===== src/rtl/mem_port_arbiter.sv =====
// mem_port_arbiter
//   Shares one memory/cache port between an instruction-fetch requester (i_*)
//   and a load/store requester (d_*). One access is in flight at a time. The
//   arbiter waits out m_busy, returns read data with a one-cycle done pulse,
//   and raises a sticky err if the memory stays busy past TIMEOUT cycles.
//
//   Optional feature macro: ARB_ROUND_ROBIN_EN
//     defined   : simultaneous requests go to the port that did not win last
//     undefined : fixed priority, data requester wins over fetch
//
// Parameters
//   NBITS    address/data width
//   TIMEOUT  max WAIT cycles with m_busy high before abort (>= 1)
//
// Ports
//   clock, reset (async, active-low)
//   i_req/i_addr -> i_gnt/i_done/i_rdata            fetch requester
//   d_req/d_we/d_addr/d_wdata -> d_gnt/d_done/d_rdata load/store requester
//   m_addr/m_wdata/m_re/m_we -> memory, m_busy/m_rdata <- memory
//   err  sticky timeout flag, cleared only by reset
module mem_port_arbiter #(
  parameter int unsigned NBITS   = 8,
  parameter int unsigned TIMEOUT = 15
) (
  input  logic             clock,
  input  logic             reset,
  input  logic             i_req,
  input  logic [NBITS-1:0] i_addr,
  output logic             i_gnt,
  output logic             i_done,
  output logic [NBITS-1:0] i_rdata,
  input  logic             d_req,
  input  logic             d_we,
  input  logic [NBITS-1:0] d_addr,
  input  logic [NBITS-1:0] d_wdata,
  output logic             d_gnt,
  output logic             d_done,
  output logic [NBITS-1:0] d_rdata,
  output logic [NBITS-1:0] m_addr,
  output logic [NBITS-1:0] m_wdata,
  output logic             m_re,
  output logic             m_we,
  input  logic             m_busy,
  input  logic [NBITS-1:0] m_rdata,
  output logic             err
);

  localparam int unsigned CW = $clog2(TIMEOUT + 1);
  localparam logic [CW-1:0] CNT_MAX = CW'(TIMEOUT);

  typedef enum logic [1:0] {IDLE, ISSUE, WAIT, DONE} state_t;
  typedef enum logic {OWN_I, OWN_D} owner_t;

  state_t           state_q, state_d;
  owner_t           owner_q, last_q, win;
  logic             grant_any;
  logic             rd_ok;
  logic             rd_to;
  logic             we_q;
  logic [NBITS-1:0] addr_q, wdata_q;
  logic [NBITS-1:0] i_rdata_q, d_rdata_q;
  logic [CW-1:0]    cnt_q;
  logic             err_q;
  owner_t           both_win;

`ifdef ARB_ROUND_ROBIN_EN
  assign both_win = (last_q == OWN_I) ? OWN_D : OWN_I;
`else
  // last is still tracked in fixed-priority mode but never consulted.
  logic last_unused;
  assign last_unused = last_q;
  assign both_win    = OWN_D;
`endif

  always_comb begin
    state_d   = state_q;
    win       = OWN_I;
    grant_any = 1'b0;
    rd_ok     = 1'b0;
    rd_to     = 1'b0;
    case (state_q)
      IDLE: begin
        if (i_req || d_req) begin
          grant_any = 1'b1;
          state_d   = ISSUE;
          if (i_req && d_req) win = both_win;
          else                win = d_req ? OWN_D : OWN_I;
        end
      end
      ISSUE: state_d = WAIT;
      WAIT: begin
        // busy-low completion takes precedence over a coincident timeout
        if (!m_busy) begin
          rd_ok   = 1'b1;
          state_d = DONE;
        end else if (cnt_q == CNT_MAX) begin
          rd_to   = 1'b1;
          state_d = DONE;
        end
      end
      DONE:    state_d = IDLE;
      default: state_d = IDLE;
    endcase
  end

  always_ff @(posedge clock or negedge reset) begin
    if (!reset) begin
      state_q   <= IDLE;
      owner_q   <= OWN_I;
      last_q    <= OWN_D;
      we_q      <= 1'b0;
      addr_q    <= '0;
      wdata_q   <= '0;
      i_rdata_q <= '0;
      d_rdata_q <= '0;
      cnt_q     <= '0;
      err_q     <= 1'b0;
    end else begin
      state_q <= state_d;

      if (grant_any) begin
        owner_q <= win;
        if (win == OWN_D) begin
          addr_q  <= d_addr;
          wdata_q <= d_wdata;
          we_q    <= d_we;
        end else begin
          addr_q  <= i_addr;
          wdata_q <= '0;
          we_q    <= 1'b0;
        end
      end

      if (state_q == ISSUE) begin
        cnt_q <= '0;
      end else if (state_q == WAIT && m_busy && cnt_q != CNT_MAX) begin
        cnt_q <= cnt_q + 1'b1;
      end

      if (rd_ok && !we_q) begin
        if (owner_q == OWN_D) d_rdata_q <= m_rdata;
        else                  i_rdata_q <= m_rdata;
      end

      if (rd_to) begin
        err_q <= 1'b1;
        if (!we_q) begin
          if (owner_q == OWN_D) d_rdata_q <= '0;
          else                  i_rdata_q <= '0;
        end
      end

      if (state_q == DONE) last_q <= owner_q;
    end
  end

  // Strobes, grants and done decode straight from registered state so they
  // drop the moment reset asserts.
  assign m_re    = (state_q == ISSUE) && !we_q;
  assign m_we    = (state_q == ISSUE) &&  we_q;
  assign i_gnt   = (state_q != IDLE) && (owner_q == OWN_I);
  assign d_gnt   = (state_q != IDLE) && (owner_q == OWN_D);
  assign i_done  = (state_q == DONE) && (owner_q == OWN_I);
  assign d_done  = (state_q == DONE) && (owner_q == OWN_D);
  assign m_addr  = addr_q;
  assign m_wdata = wdata_q;
  assign i_rdata = i_rdata_q;
  assign d_rdata = d_rdata_q;
  assign err     = err_q;

endmodule


===== config.mk =====
export PLATFORM = asap7
export DESIGN_NAME = mem_port_arbiter
export DESIGN_NICKNAME = d
export VERILOG_FILES = /design/src/rtl/mem_port_arbiter.sv
export SDC_FILE = /design/constraint.sdc
export NUM_CORES = 1
export LEC_CHECK = 0
export BUFFER_PORTS_ARGS = -buffer_cell BUFx4_ASAP7_75t_R
export CAP_MARGIN = 5
export CELL_PAD_IN_SITES_DETAIL_PLACEMENT = 0
export CELL_PAD_IN_SITES_GLOBAL_PLACEMENT = 1
export CORE_ASPECT_RATIO = 0.5
export CORE_MARGIN = 2
export CORE_UTILIZATION = 42
export CORNER = BC
export CTS_CLUSTER_DIAMETER = 25
export CTS_CLUSTER_SIZE = 28
export DETAILED_ROUTE_END_ITERATION = 10
export PLACE_DENSITY = 0.83
export SKIP_CTS_REPAIR_TIMING = 1
export SLEW_MARGIN = 20
export SYNTH_ARGS = -nofsm -noshare
export SYNTH_HDL_FRONTEND = slang
export SYNTH_SLANG_ARGS = --single-unit

===== constraint.sdc =====
# times in ps, capacitances in fF
create_clock -name clock -period 430 [get_ports clock]
set_input_delay 21.5 -clock clock [delete_from_list [all_inputs] [get_ports clock]]
set_output_delay 21.5 -clock clock [all_outputs]
set_load 3 [all_outputs]

==> impl_metrics.tcl, run 1 <==
set metrics [dict create \
    hp-class "in2async" \
    row_count 20 \
    min_period_ps 226.2 \
    fin_nets 348 \
    rrSetupSlack_ps 239 \
    max-slew-margin-rel_pct 74.96 \
    rsz0062_at_grt "false" \
    crit_chain "INVx1, NOR2x1, BUFx4" \
    h-tree-depth 2 \
    crit_path_end_kind "output pin" \
    peakVddDrop_mv 8.361 \
    skew_ps 2.466 \
    routed_wl_um 673 \
    pin_count 77 \
    hold_viol_final 0 \
    yosys.area.top_type "DFFASRHQNx1" \
    setup_tns_ps 0 \
    grt_max_degree 42 \
    overflow 0 \
    synth_cell_types 24 \
    yosys.area_share.adder_pct 0 \
    first_pass_iters 3 \
    synth_ff_type "DFFASRHQNx1" \
    drv_cap 0 \
    cp_max_fo 13 \
    synth_top_area_share_pct 57.47 \
    numClockSinks 41 \
    synth_cells 179 \
    core_area_sq_um 60.94 \
    crit_type "reg2out" \
    path_delay_family "buffers and inverters" \
    power_density_nw_per_um2 18560 \
    gp_congestion 0.5295 \
    ys_seq_area_share_pct 57.47 \
    synth_compound_area_share_pct 24.15 \
    leakage_nw 17.97 \
    cts_tree "built" \
    multi_input_area_sq_um 8.865 \
    ys_warn_count 1 \
    drc 0 \
    area_delta_synth_final_pct 44.64 \
    cts.clk_slew.worst_paths_ps 18 \
    pre_cts_ws_ps 245.0 \
    io_buffers 76 \
    grt_pass1_vias 2131 \
    tightest_slew_ps 80.12 \
    cts_made_buffers 5 \
    root_buffer "BUFx4" \
    register_area_sq_um 15.54 \
    wire_per_inst_um 1.917 \
    antenna_cells 0 \
    setup_violations 0 \
    layout-drive-gt1-share_pct 41.48 \
    synth_area_sq_um 27.05 \
    fp.dieH_um 9.674 \
    cts_buffer_depth 2 \
    status "complete, no violations" \
    initial_core_util_pct 44.38 \
    cp-start-kind "register" \
    setup_ws_ps 203.8 \
    yosys.area_share.simple_pct 8.032 \
    syn_avg_cell_area_sq_um 0.1511 \
    crit_buf_inv 2 \
    fillers 346 \
    cp_data_arrival_time_ps 205 \
    synthArstFlopShare_pct 100.0 \
    grt_use_total_pct 5.580 \
    critPathSlowestCell "DFFASRHQNx1" \
    crit_required_ps 409 \
    dp_hpwl_um 526.9 \
    vias 2282 \
    finalMaxSlewViolations 0 \
    critical_path.max_stage_delay_ps 72 \
    die_w_um 15.35 \
    via_per_inst 6.501 \
    fmax_mhz 4421 \
    synth_comb_area_leader "compound AO/OA/AOI/OAI gates" \
    drt_first_iter_violations 84 \
    synthXorXnorAreaFrac_pct 0.5930 \
    dieArea_sq_um 148.5 \
    ant_nets 0 \
    grt_pass1_wl_um 1056 \
    yosys-top-cells-area "DFFASRHQNx1 57%, AO32x1 11%, INVx1 6.6%" \
    period_share_pct 52.61 \
    synth-seq-cells 41 \
    clock_latency_ps 42 \
]
[registers in the layout (all words and copies together) (netlist names)]
signal and flops:
state_q 2, cnt_q 4, we_q 1, i_rdata 8, m_addr 8, owner_q 1, d_rdata 8, m_wdata 8
err 1
[synth_stat cells, drive strengths merged, types with 2 or more instances]
cell type / n
OA211: 4
OA21: 16
AND2: 2
NOR2: 3
AND3: 5
OR3: 5
AO32: 25
BUF: 10
OR4: 2
AO21: 13
OAI21: 2
DFFASRHQN: 41
INV: 42
AND4: 2
[cells in the final DEF, fill, tap and decap left out, types with 3 or more instances in the layout]
| cell | synthesis | routed |
|---|---|---|
| AND3x1 | 5 | 5 |
| AO21x1 | 11 | 11 |
| AO32x1 | 25 | 25 |
| BUFx2 | 9 | 19 |
| BUFx4 | 0 | 81 |
| DFFASRHQNx1 | 41 | 41 |
| INVx1 | 41 | 41 |
| NOR2x1 | 3 | 3 |
| OA211x2 | 4 | 4 |
| OA21x2 | 16 | 16 |
| OR3x1 | 5 | 5 |
| TIEHIx1 | 1 | 41 |
[worst paths after layout]
kind,startpoint,end,depth (start not counted)
worst max register to register,state_q[1]$_DFFE_PN0P_,i_rdata[6]$_DFF_PN0_,3
worst min-delay path,reset,err$_DFFE_PN0P_,2
max in group asynchronous,reset,m_addr[0]$_DFFE_PN0P_,2
min in group clock,d_req,m_wdata[4]$_DFFE_PN0P_,2
worst min register to register,d_rdata[5]$_DFF_PN0_,d_rdata[5]$_DFF_PN0_,2
worst max-delay path,owner_q$_DFFE_PN0P_,i_gnt,3
[worst reg2reg max path, stage delays in order (launching register included)]
cell	delay [ps]
DFFASRHQNx1	70
INVx1	27
AND4x1	54
AO32x1	28
[cell type report]
| cell class | count | share of cell area [%] |
|---|---|---|
| Tie cell | 41 | 4.584 |
| Tap cell | 40 | 2.982 |
| Timing Repair Buffer | 94 | 23.18 |
| Multi-Input combinational cell | 85 | 22.66 |
| Clock inverter | 1 | 0.1864 |
| Sequential cell | 41 | 39.73 |
| Clock buffer | 7 | 1.938 |
| Inverter | 42 | 4.734 |
[power by group]
group,total (W),switching (W),internal [W]
logic,0.000380,0.000185,0.000195
registers,0.000258,0.0000387,0.000219
clock network,0.0000882,0.0000457,0.0000425
total,0.000726,0.000269,0.000456
[metal layers]
layer / GRT usage [%] / wire length (um) / up-vias
M7: 0 / 0 / -
M4: 3.023 / 77 / 47
M6: 0 / 0 / 0
M1: - / - / 841
M2: 10.91 / 233 / 1224
M3: 11.15 / 312 / 170
M5: 2.319 / 51 / 0
[stage by stage]
stage	utilization (%)	hold WS (ps)	power [W]	instance area (sq um)	cells
4_1_cts	62.03	-8.190	0.0007281	37.81	333
2_1_floorplan	-	4.597	0.0005074	28.80	219
3_5_place_dp	60.67	36.72	0.0006418	36.97	325
3_3_place_gp	60.67	36.66	0.0006384	36.97	325
5_1_grt	64.19	2.415	0.0007534	39.12	351
6_report	64.19	1.874	0.0007259	39.12	351
[cell families (layout without fill, tap and decap cells)]
family                 after synthesis  count (layout)
flip-flops                          41              41
XOR/XNOR                             1               1
AO/OA/AOI/OAI                       61              61
buffers and inverters               52             144
other                                1              41
AND/OR/NAND/NOR                     23              23
Note: power is estimated with default switching activity, not from simulation.
==> inputs of run 2 (changes only) <==
Settings changed: CORE_UTILIZATION 42 to 39, PLACE_DENSITY 0.83 to 0.78.
Clock period 430 ps to 235 ps, I/O delays scaled along.
==> run 2 against run 1 <==
Against the previous run:
- sequential share of layout area shrank 1.9 points
- routed wire length grew 2.7%
- cell count grew 6.8%
==> impl_metrics.tcl, run 2 (synthesis gave the netlist of run 1 again) <==
set metrics [dict create \
    rrSetupSlack_ps 33 \
    skew_ps 2.032 \
    finalMaxSlewViolations 0 \
    cp-startpoint "state_q[1]$_DFFE_PN0P_" \
    grt_pass1_wl_um 1061 \
    clock_latency_ps 41 \
    cp_data_arrival_time_ps 231 \
    vias 2333 \
    numClockSinks 41 \
    rsz0062_at_grt "false" \
    die_w_um 15.78 \
    grt_pass1_vias 2076 \
    max-slew-margin-rel_pct 72.83 \
    hp-class "in2reg" \
    io_buffers 76 \
    core_area_sq_um 66.44 \
    area_delta_synth_final_pct 51.81 \
    hold-path-endpoint "d_rdata[5]$_DFF_PN0_" \
    routed_wl_um 691 \
    layout-drive-gt1-share_pct 45.35 \
    dieArea_sq_um 156.0 \
    final_design_area_no_fill_sq_um 41.06 \
    grt_max_degree 42 \
    fp.dieH_um 9.888 \
    crit_path_end_kind "register" \
    drc 0 \
    drt_first_iter_violations 88 \
    p_total_w 0.001412 \
    cp_max_fo 18 \
    place_area_sq_um 37.12 \
    hold_viol_final 0 \
    mostFrequentLayoutCells "81 x BUFx4, 41 x INVx1, 41 x DFFASRHQNx1, 41 x TIEHIx1, 39 x BUFx2" \
    crit_type "reg2reg" \
    h-tree-depth 2 \
    row_count 21 \
    cts_tree "built" \
    cts.clk_slew.worst_paths_ps 18 \
    gp_congestion 0.5098 \
    gr-usage-m3_pct 10.23 \
    power_density_nw_per_um2 34390 \
    cts_buffer_depth 2 \
    via_per_inst 6.221 \
    ff2ff_path_depth 4 \
    fmax_mhz 4957 \
    antenna_cells 0 \
    grt_use_total_pct 5.202 \
    grt_util_m2_pct 10.23 \
    status "complete, no violations" \
    ant_nets 0 \
    cts_made_buffers 5 \
    min_path_cells 3 \
    min_period_ps 201.7 \
    root_buffer "BUFx4" \
    drv_cap 0 \
    leakage_nw 19.25 \
    final_common_cell "BUFx4" \
    peakVddDrop_mv 9.135 \
    first_pass_iters 3 \
    r2r-start "state_q[1]$_DFFE_PN0P_" \
    cp-start-kind "register" \
    pin_count 77 \
    min-delay-start "m_rdata[5]" \
    use_m4_pct 2.856 \
    setup_violations 0 \
    dp_hpwl_um 520.4 \
    busiest_layer "M3" \
    reg2reg_to "m_wdata[7]$_DFFE_PN0P_" \
    crit_required_ps 264 \
    setup_tns_ps 0 \
    wire_per_inst_um 1.843 \
    overflow 0 \
    tightest_slew_ps 86.93 \
    initial_core_util_pct 40.71 \
    period_share_pct 85.85 \
    fin_nets 370 \
]
run 2: changes by cell type in the layout (fill, tap and decap cells not counted):
cell	before	now
BUFx3	0	1
BUFx2	19	39
INVx3	1	0
BUFx12	0	1
BUFx8	1	2
run 2: how the worst max path moves through the flow:
stage / end / slack (ps) / cells past startpoint
finish: m_wdata[7]$_DFFE_PN0P_ / 33 / 4
global route: m_wdata[7]$_DFFE_PN0P_ / 25 / 4
CTS: i_gnt / 37 / 3
detailed placement: d_rdata[4]$_DFF_PN0_ / 49 / 3
global placement: m_wdata[3]$_DFFE_PN0P_ / 53 / 3
floorplan: d_rdata[3]$_DFF_PN0_ / 70 / 4
run 2: layer usage:
layer | vias up | wire [um]
M7 | - | 0
M6 | 0 | 0
M5 | 0 | 58
M4 | 55 | 74
M3 | 140 | 318
M2 | 1253 | 239
M1 | 885 | -
run 2: layout make-up:
type                       instances  area [sq um]
multi-input combinational         85         8.865
inverter                          42         1.852
tap                               42         1.225
clock buffer                       8         1.094
fill                             373         25.38
tie                               41         1.793
timing repair buffer             116         10.69
sequential                        41         15.54
run 2: power by group:
part	leakage [nW]	total (W)	internal (W)	switching [W]
registers	4.56	0.000461	0.000401	0.0000602
clock network	0.913	0.000201	0.000118	0.0000835
logic	13.8	0.000750	0.000389	0.000361
total	19.3	0.00141	0.000907	0.000505
run 2: critical path, cell delays in order (launching register included):
cell         delay (ps)
DFFASRHQNx1          70
AND2x2               41
OAI21x1              28
AO32x1               31
BUFx2                14
run 2: per-stage QoR:
stage | util, % | hold slack (ps) | cells | setup WS (ps)
6_report | 61.80 | 0.9795 | 375 | 33.25
5_1_grt | 61.80 | 0.06949 | 375 | 25.04
4_1_cts | 57.52 | -17.54 | 336 | 37.46
3_5_place_dp | 55.87 | 27.65 | 328 | 49.47
3_3_place_gp | 55.87 | 27.49 | 328 | 53.40
2_1_floorplan | - | -5.154 | 219 | 69.90
==> inputs of run 3 (changes only) <==
Settings changed: PLACE_DENSITY 0.78 to 0.77.
==> run 3 against run 2 <==
Against the previous run:
- die area unchanged
- via count grew 1.5%
- global-route usage is 0.052 points higher
- count of clock-buffer cells in the layout is the same
- design area up 0.43%
- maximum frequency is 1.8% higher
- register-to-register slack better by 4 ps
- non-clock buffer count increased by 3
- sequential share of layout area down 0.16 points
- combinational power increased by 0.7%
- clock skew decreased by 0.084 ps
==> impl_metrics.tcl, run 3 (synthesis gave the netlist of run 1 again) <==
set metrics [dict create \
    status "complete, no violations" \
    initial_core_util_pct 40.71 \
    period_share_pct 84.32 \
    h-tree-depth 2 \
    antenna_cells 0 \
    fp.dieH_um 9.888 \
    root_buffer "BUFx4" \
    grt_max_degree 42 \
    switching_share_pct 36.10 \
    first_pass_iters 3 \
    fillers 364 \
    power_frac_seq_pct 32.5 \
    ant_nets 0 \
    final_common_cell "BUFx4" \
    pre_cts_ws_ps 51.94 \
    clock_latency_ps 41 \
    r2r-start "state_q[1]$_DFFE_PN0P_" \
    numClockSinks 41 \
    row_count 21 \
    routed_wl_um 722 \
    crit_chain "AND2x2, OAI21x1, AO32x1, BUFx2" \
    hp-class "in2reg" \
    setup_ws_ps 36.85 \
    critical_path.max_stage_delay_ps 70 \
    tightest_slew_ps 120.7 \
    cts_buffer_depth 2 \
    power.switching_w 0.0005104 \
    dp_hpwl_um 533.4 \
    crit_path_end_kind "register" \
    rsz0062_at_grt "false" \
    mostFrequentLayoutCells "81 x BUFx4, 43 x BUFx2, 41 x INVx1, 41 x DFFASRHQNx1, 41 x TIEHIx1" \
    setup_tns_ps 0 \
    gp_congestion 0.5140 \
    p_clk_share_pct 14.1 \
    finalMaxSlewViolations 0 \
    cts.clk_slew.worst_paths_ps 18 \
    cts_made_buffers 5 \
    pwr-share-comb_pct 53.4 \
    setup_violations 0 \
    cell_internal_pwr_w 0.0009036 \
    grt_pass1_wl_um 1067 \
    cp_data_arrival_time_ps 229 \
    io_buffers 76 \
    drt_first_iter_violations 69 \
    via_per_inst 6.265 \
    drv_cap 0 \
    fin_nets 373 \
    layout-drive-gt1-share_pct 45.83 \
    final_design_area_no_fill_sq_um 41.23 \
    dieArea_sq_um 156.0 \
    skew_ps 1.948 \
    cts_tree "built" \
    core_area_sq_um 66.44 \
    pin_count 77 \
    fmax_mhz 5047 \
    place_area_sq_um 37.12 \
    cp-start-kind "register" \
    grt_use_total_pct 5.254 \
    crit_type "reg2reg" \
    wire_per_inst_um 1.910 \
    cp_max_fo 18 \
    crit_required_ps 266 \
    die_w_um 15.78 \
    grt_pass1_vias 2095 \
    leakage_nw 19.35 \
    peakVddDrop_mv 9.143 \
    max-slew-margin-rel_pct 62.29 \
    vias 2368 \
    power_density_nw_per_um2 34300 \
    min-delay-start "i_addr[0]" \
    min_period_ps 198.2 \
    hold_viol_final 0 \
    area_delta_synth_final_pct 52.45 \
    critPathSlowestCell "DFFASRHQNx1" \
    overflow 0 \
    cp-startpoint "state_q[1]$_DFFE_PN0P_" \
    drc 0 \
]
run 3: changes by cell type in the layout (fill, tap and decap cells not counted):
cell,previous run,this run
BUFx2,39,43
BUFx8,2,0
BUFx12,1,2
run 3: through the flow:
step,power (W),std cells,hold WS (ps),utilization [%]
after floorplan,0.0009284,219,-5.154,-
after global placement,0.001174,328,26.59,55.87
after detailed placement,0.001182,328,27.44,55.87
after CTS,0.001376,336,-17.51,57.45
after global routing,0.001461,378,0.02480,62.06
final,0.001414,378,0.9666,62.06
run 3: power by group through the flow:
stage / registers (W) / logic, W / clock network [W]
finish: 0.000460 / 0.000755 / 0.000199
global route: 0.000466 / 0.000788 / 0.000208
CTS: 0.000460 / 0.000717 / 0.000200
detailed placement: 0.000467 / 0.000715 / 0
global placement: 0.000466 / 0.000709 / 0
floorplan: 0.000447 / 0.000481 / 0
run 3: critical path, delay by kind of cell (launching register included):
family                 cells  cell delay, ps
and+or+nand+nor            1              39
AOI/OAI and AO/OA          2              59
buffers and inverters      1              14
DFF                        1              70
run 3: area by class of cell:
class                           instances  area [sq um]  area share [%]
Tie cell                               41         1.793           4.349
Tap cell                               42         1.225           2.970
Multi-Input combinational cell         85         8.865           21.50
Timing Repair Buffer                  119         10.91           26.45
Clock buffer                            8         1.050           2.546
Sequential cell                        41         15.54           37.69
Inverter                               42         1.852           4.491
run 3: per-layer routing:
metal  vias up  routed length, um  track usage, %
M7           -                  0               0
M6           0                  0               0
M5           0                 54           2.007
M4          58                 76           2.780
M3         157                366           11.23
M2        1262                224           9.649
M1         891                  -               -
run 3: worst paths after layout:
path,slack [ps],endpoint,cells past startpoint
min in group asynchronous,1,m_addr[6]$_DFFE_PN0P_,4
setup / recovery,37,m_wdata[1]$_DFFE_PN0P_,4
max in group asynchronous,162,m_wdata[4]$_DFFE_PN0P_,5
hold / removal,1,m_addr[0]$_DFFE_PN0P_,3
setup reg to reg,37,m_wdata[1]$_DFFE_PN0P_,4
hold reg to reg,46,err$_DFFE_PN0P_,2
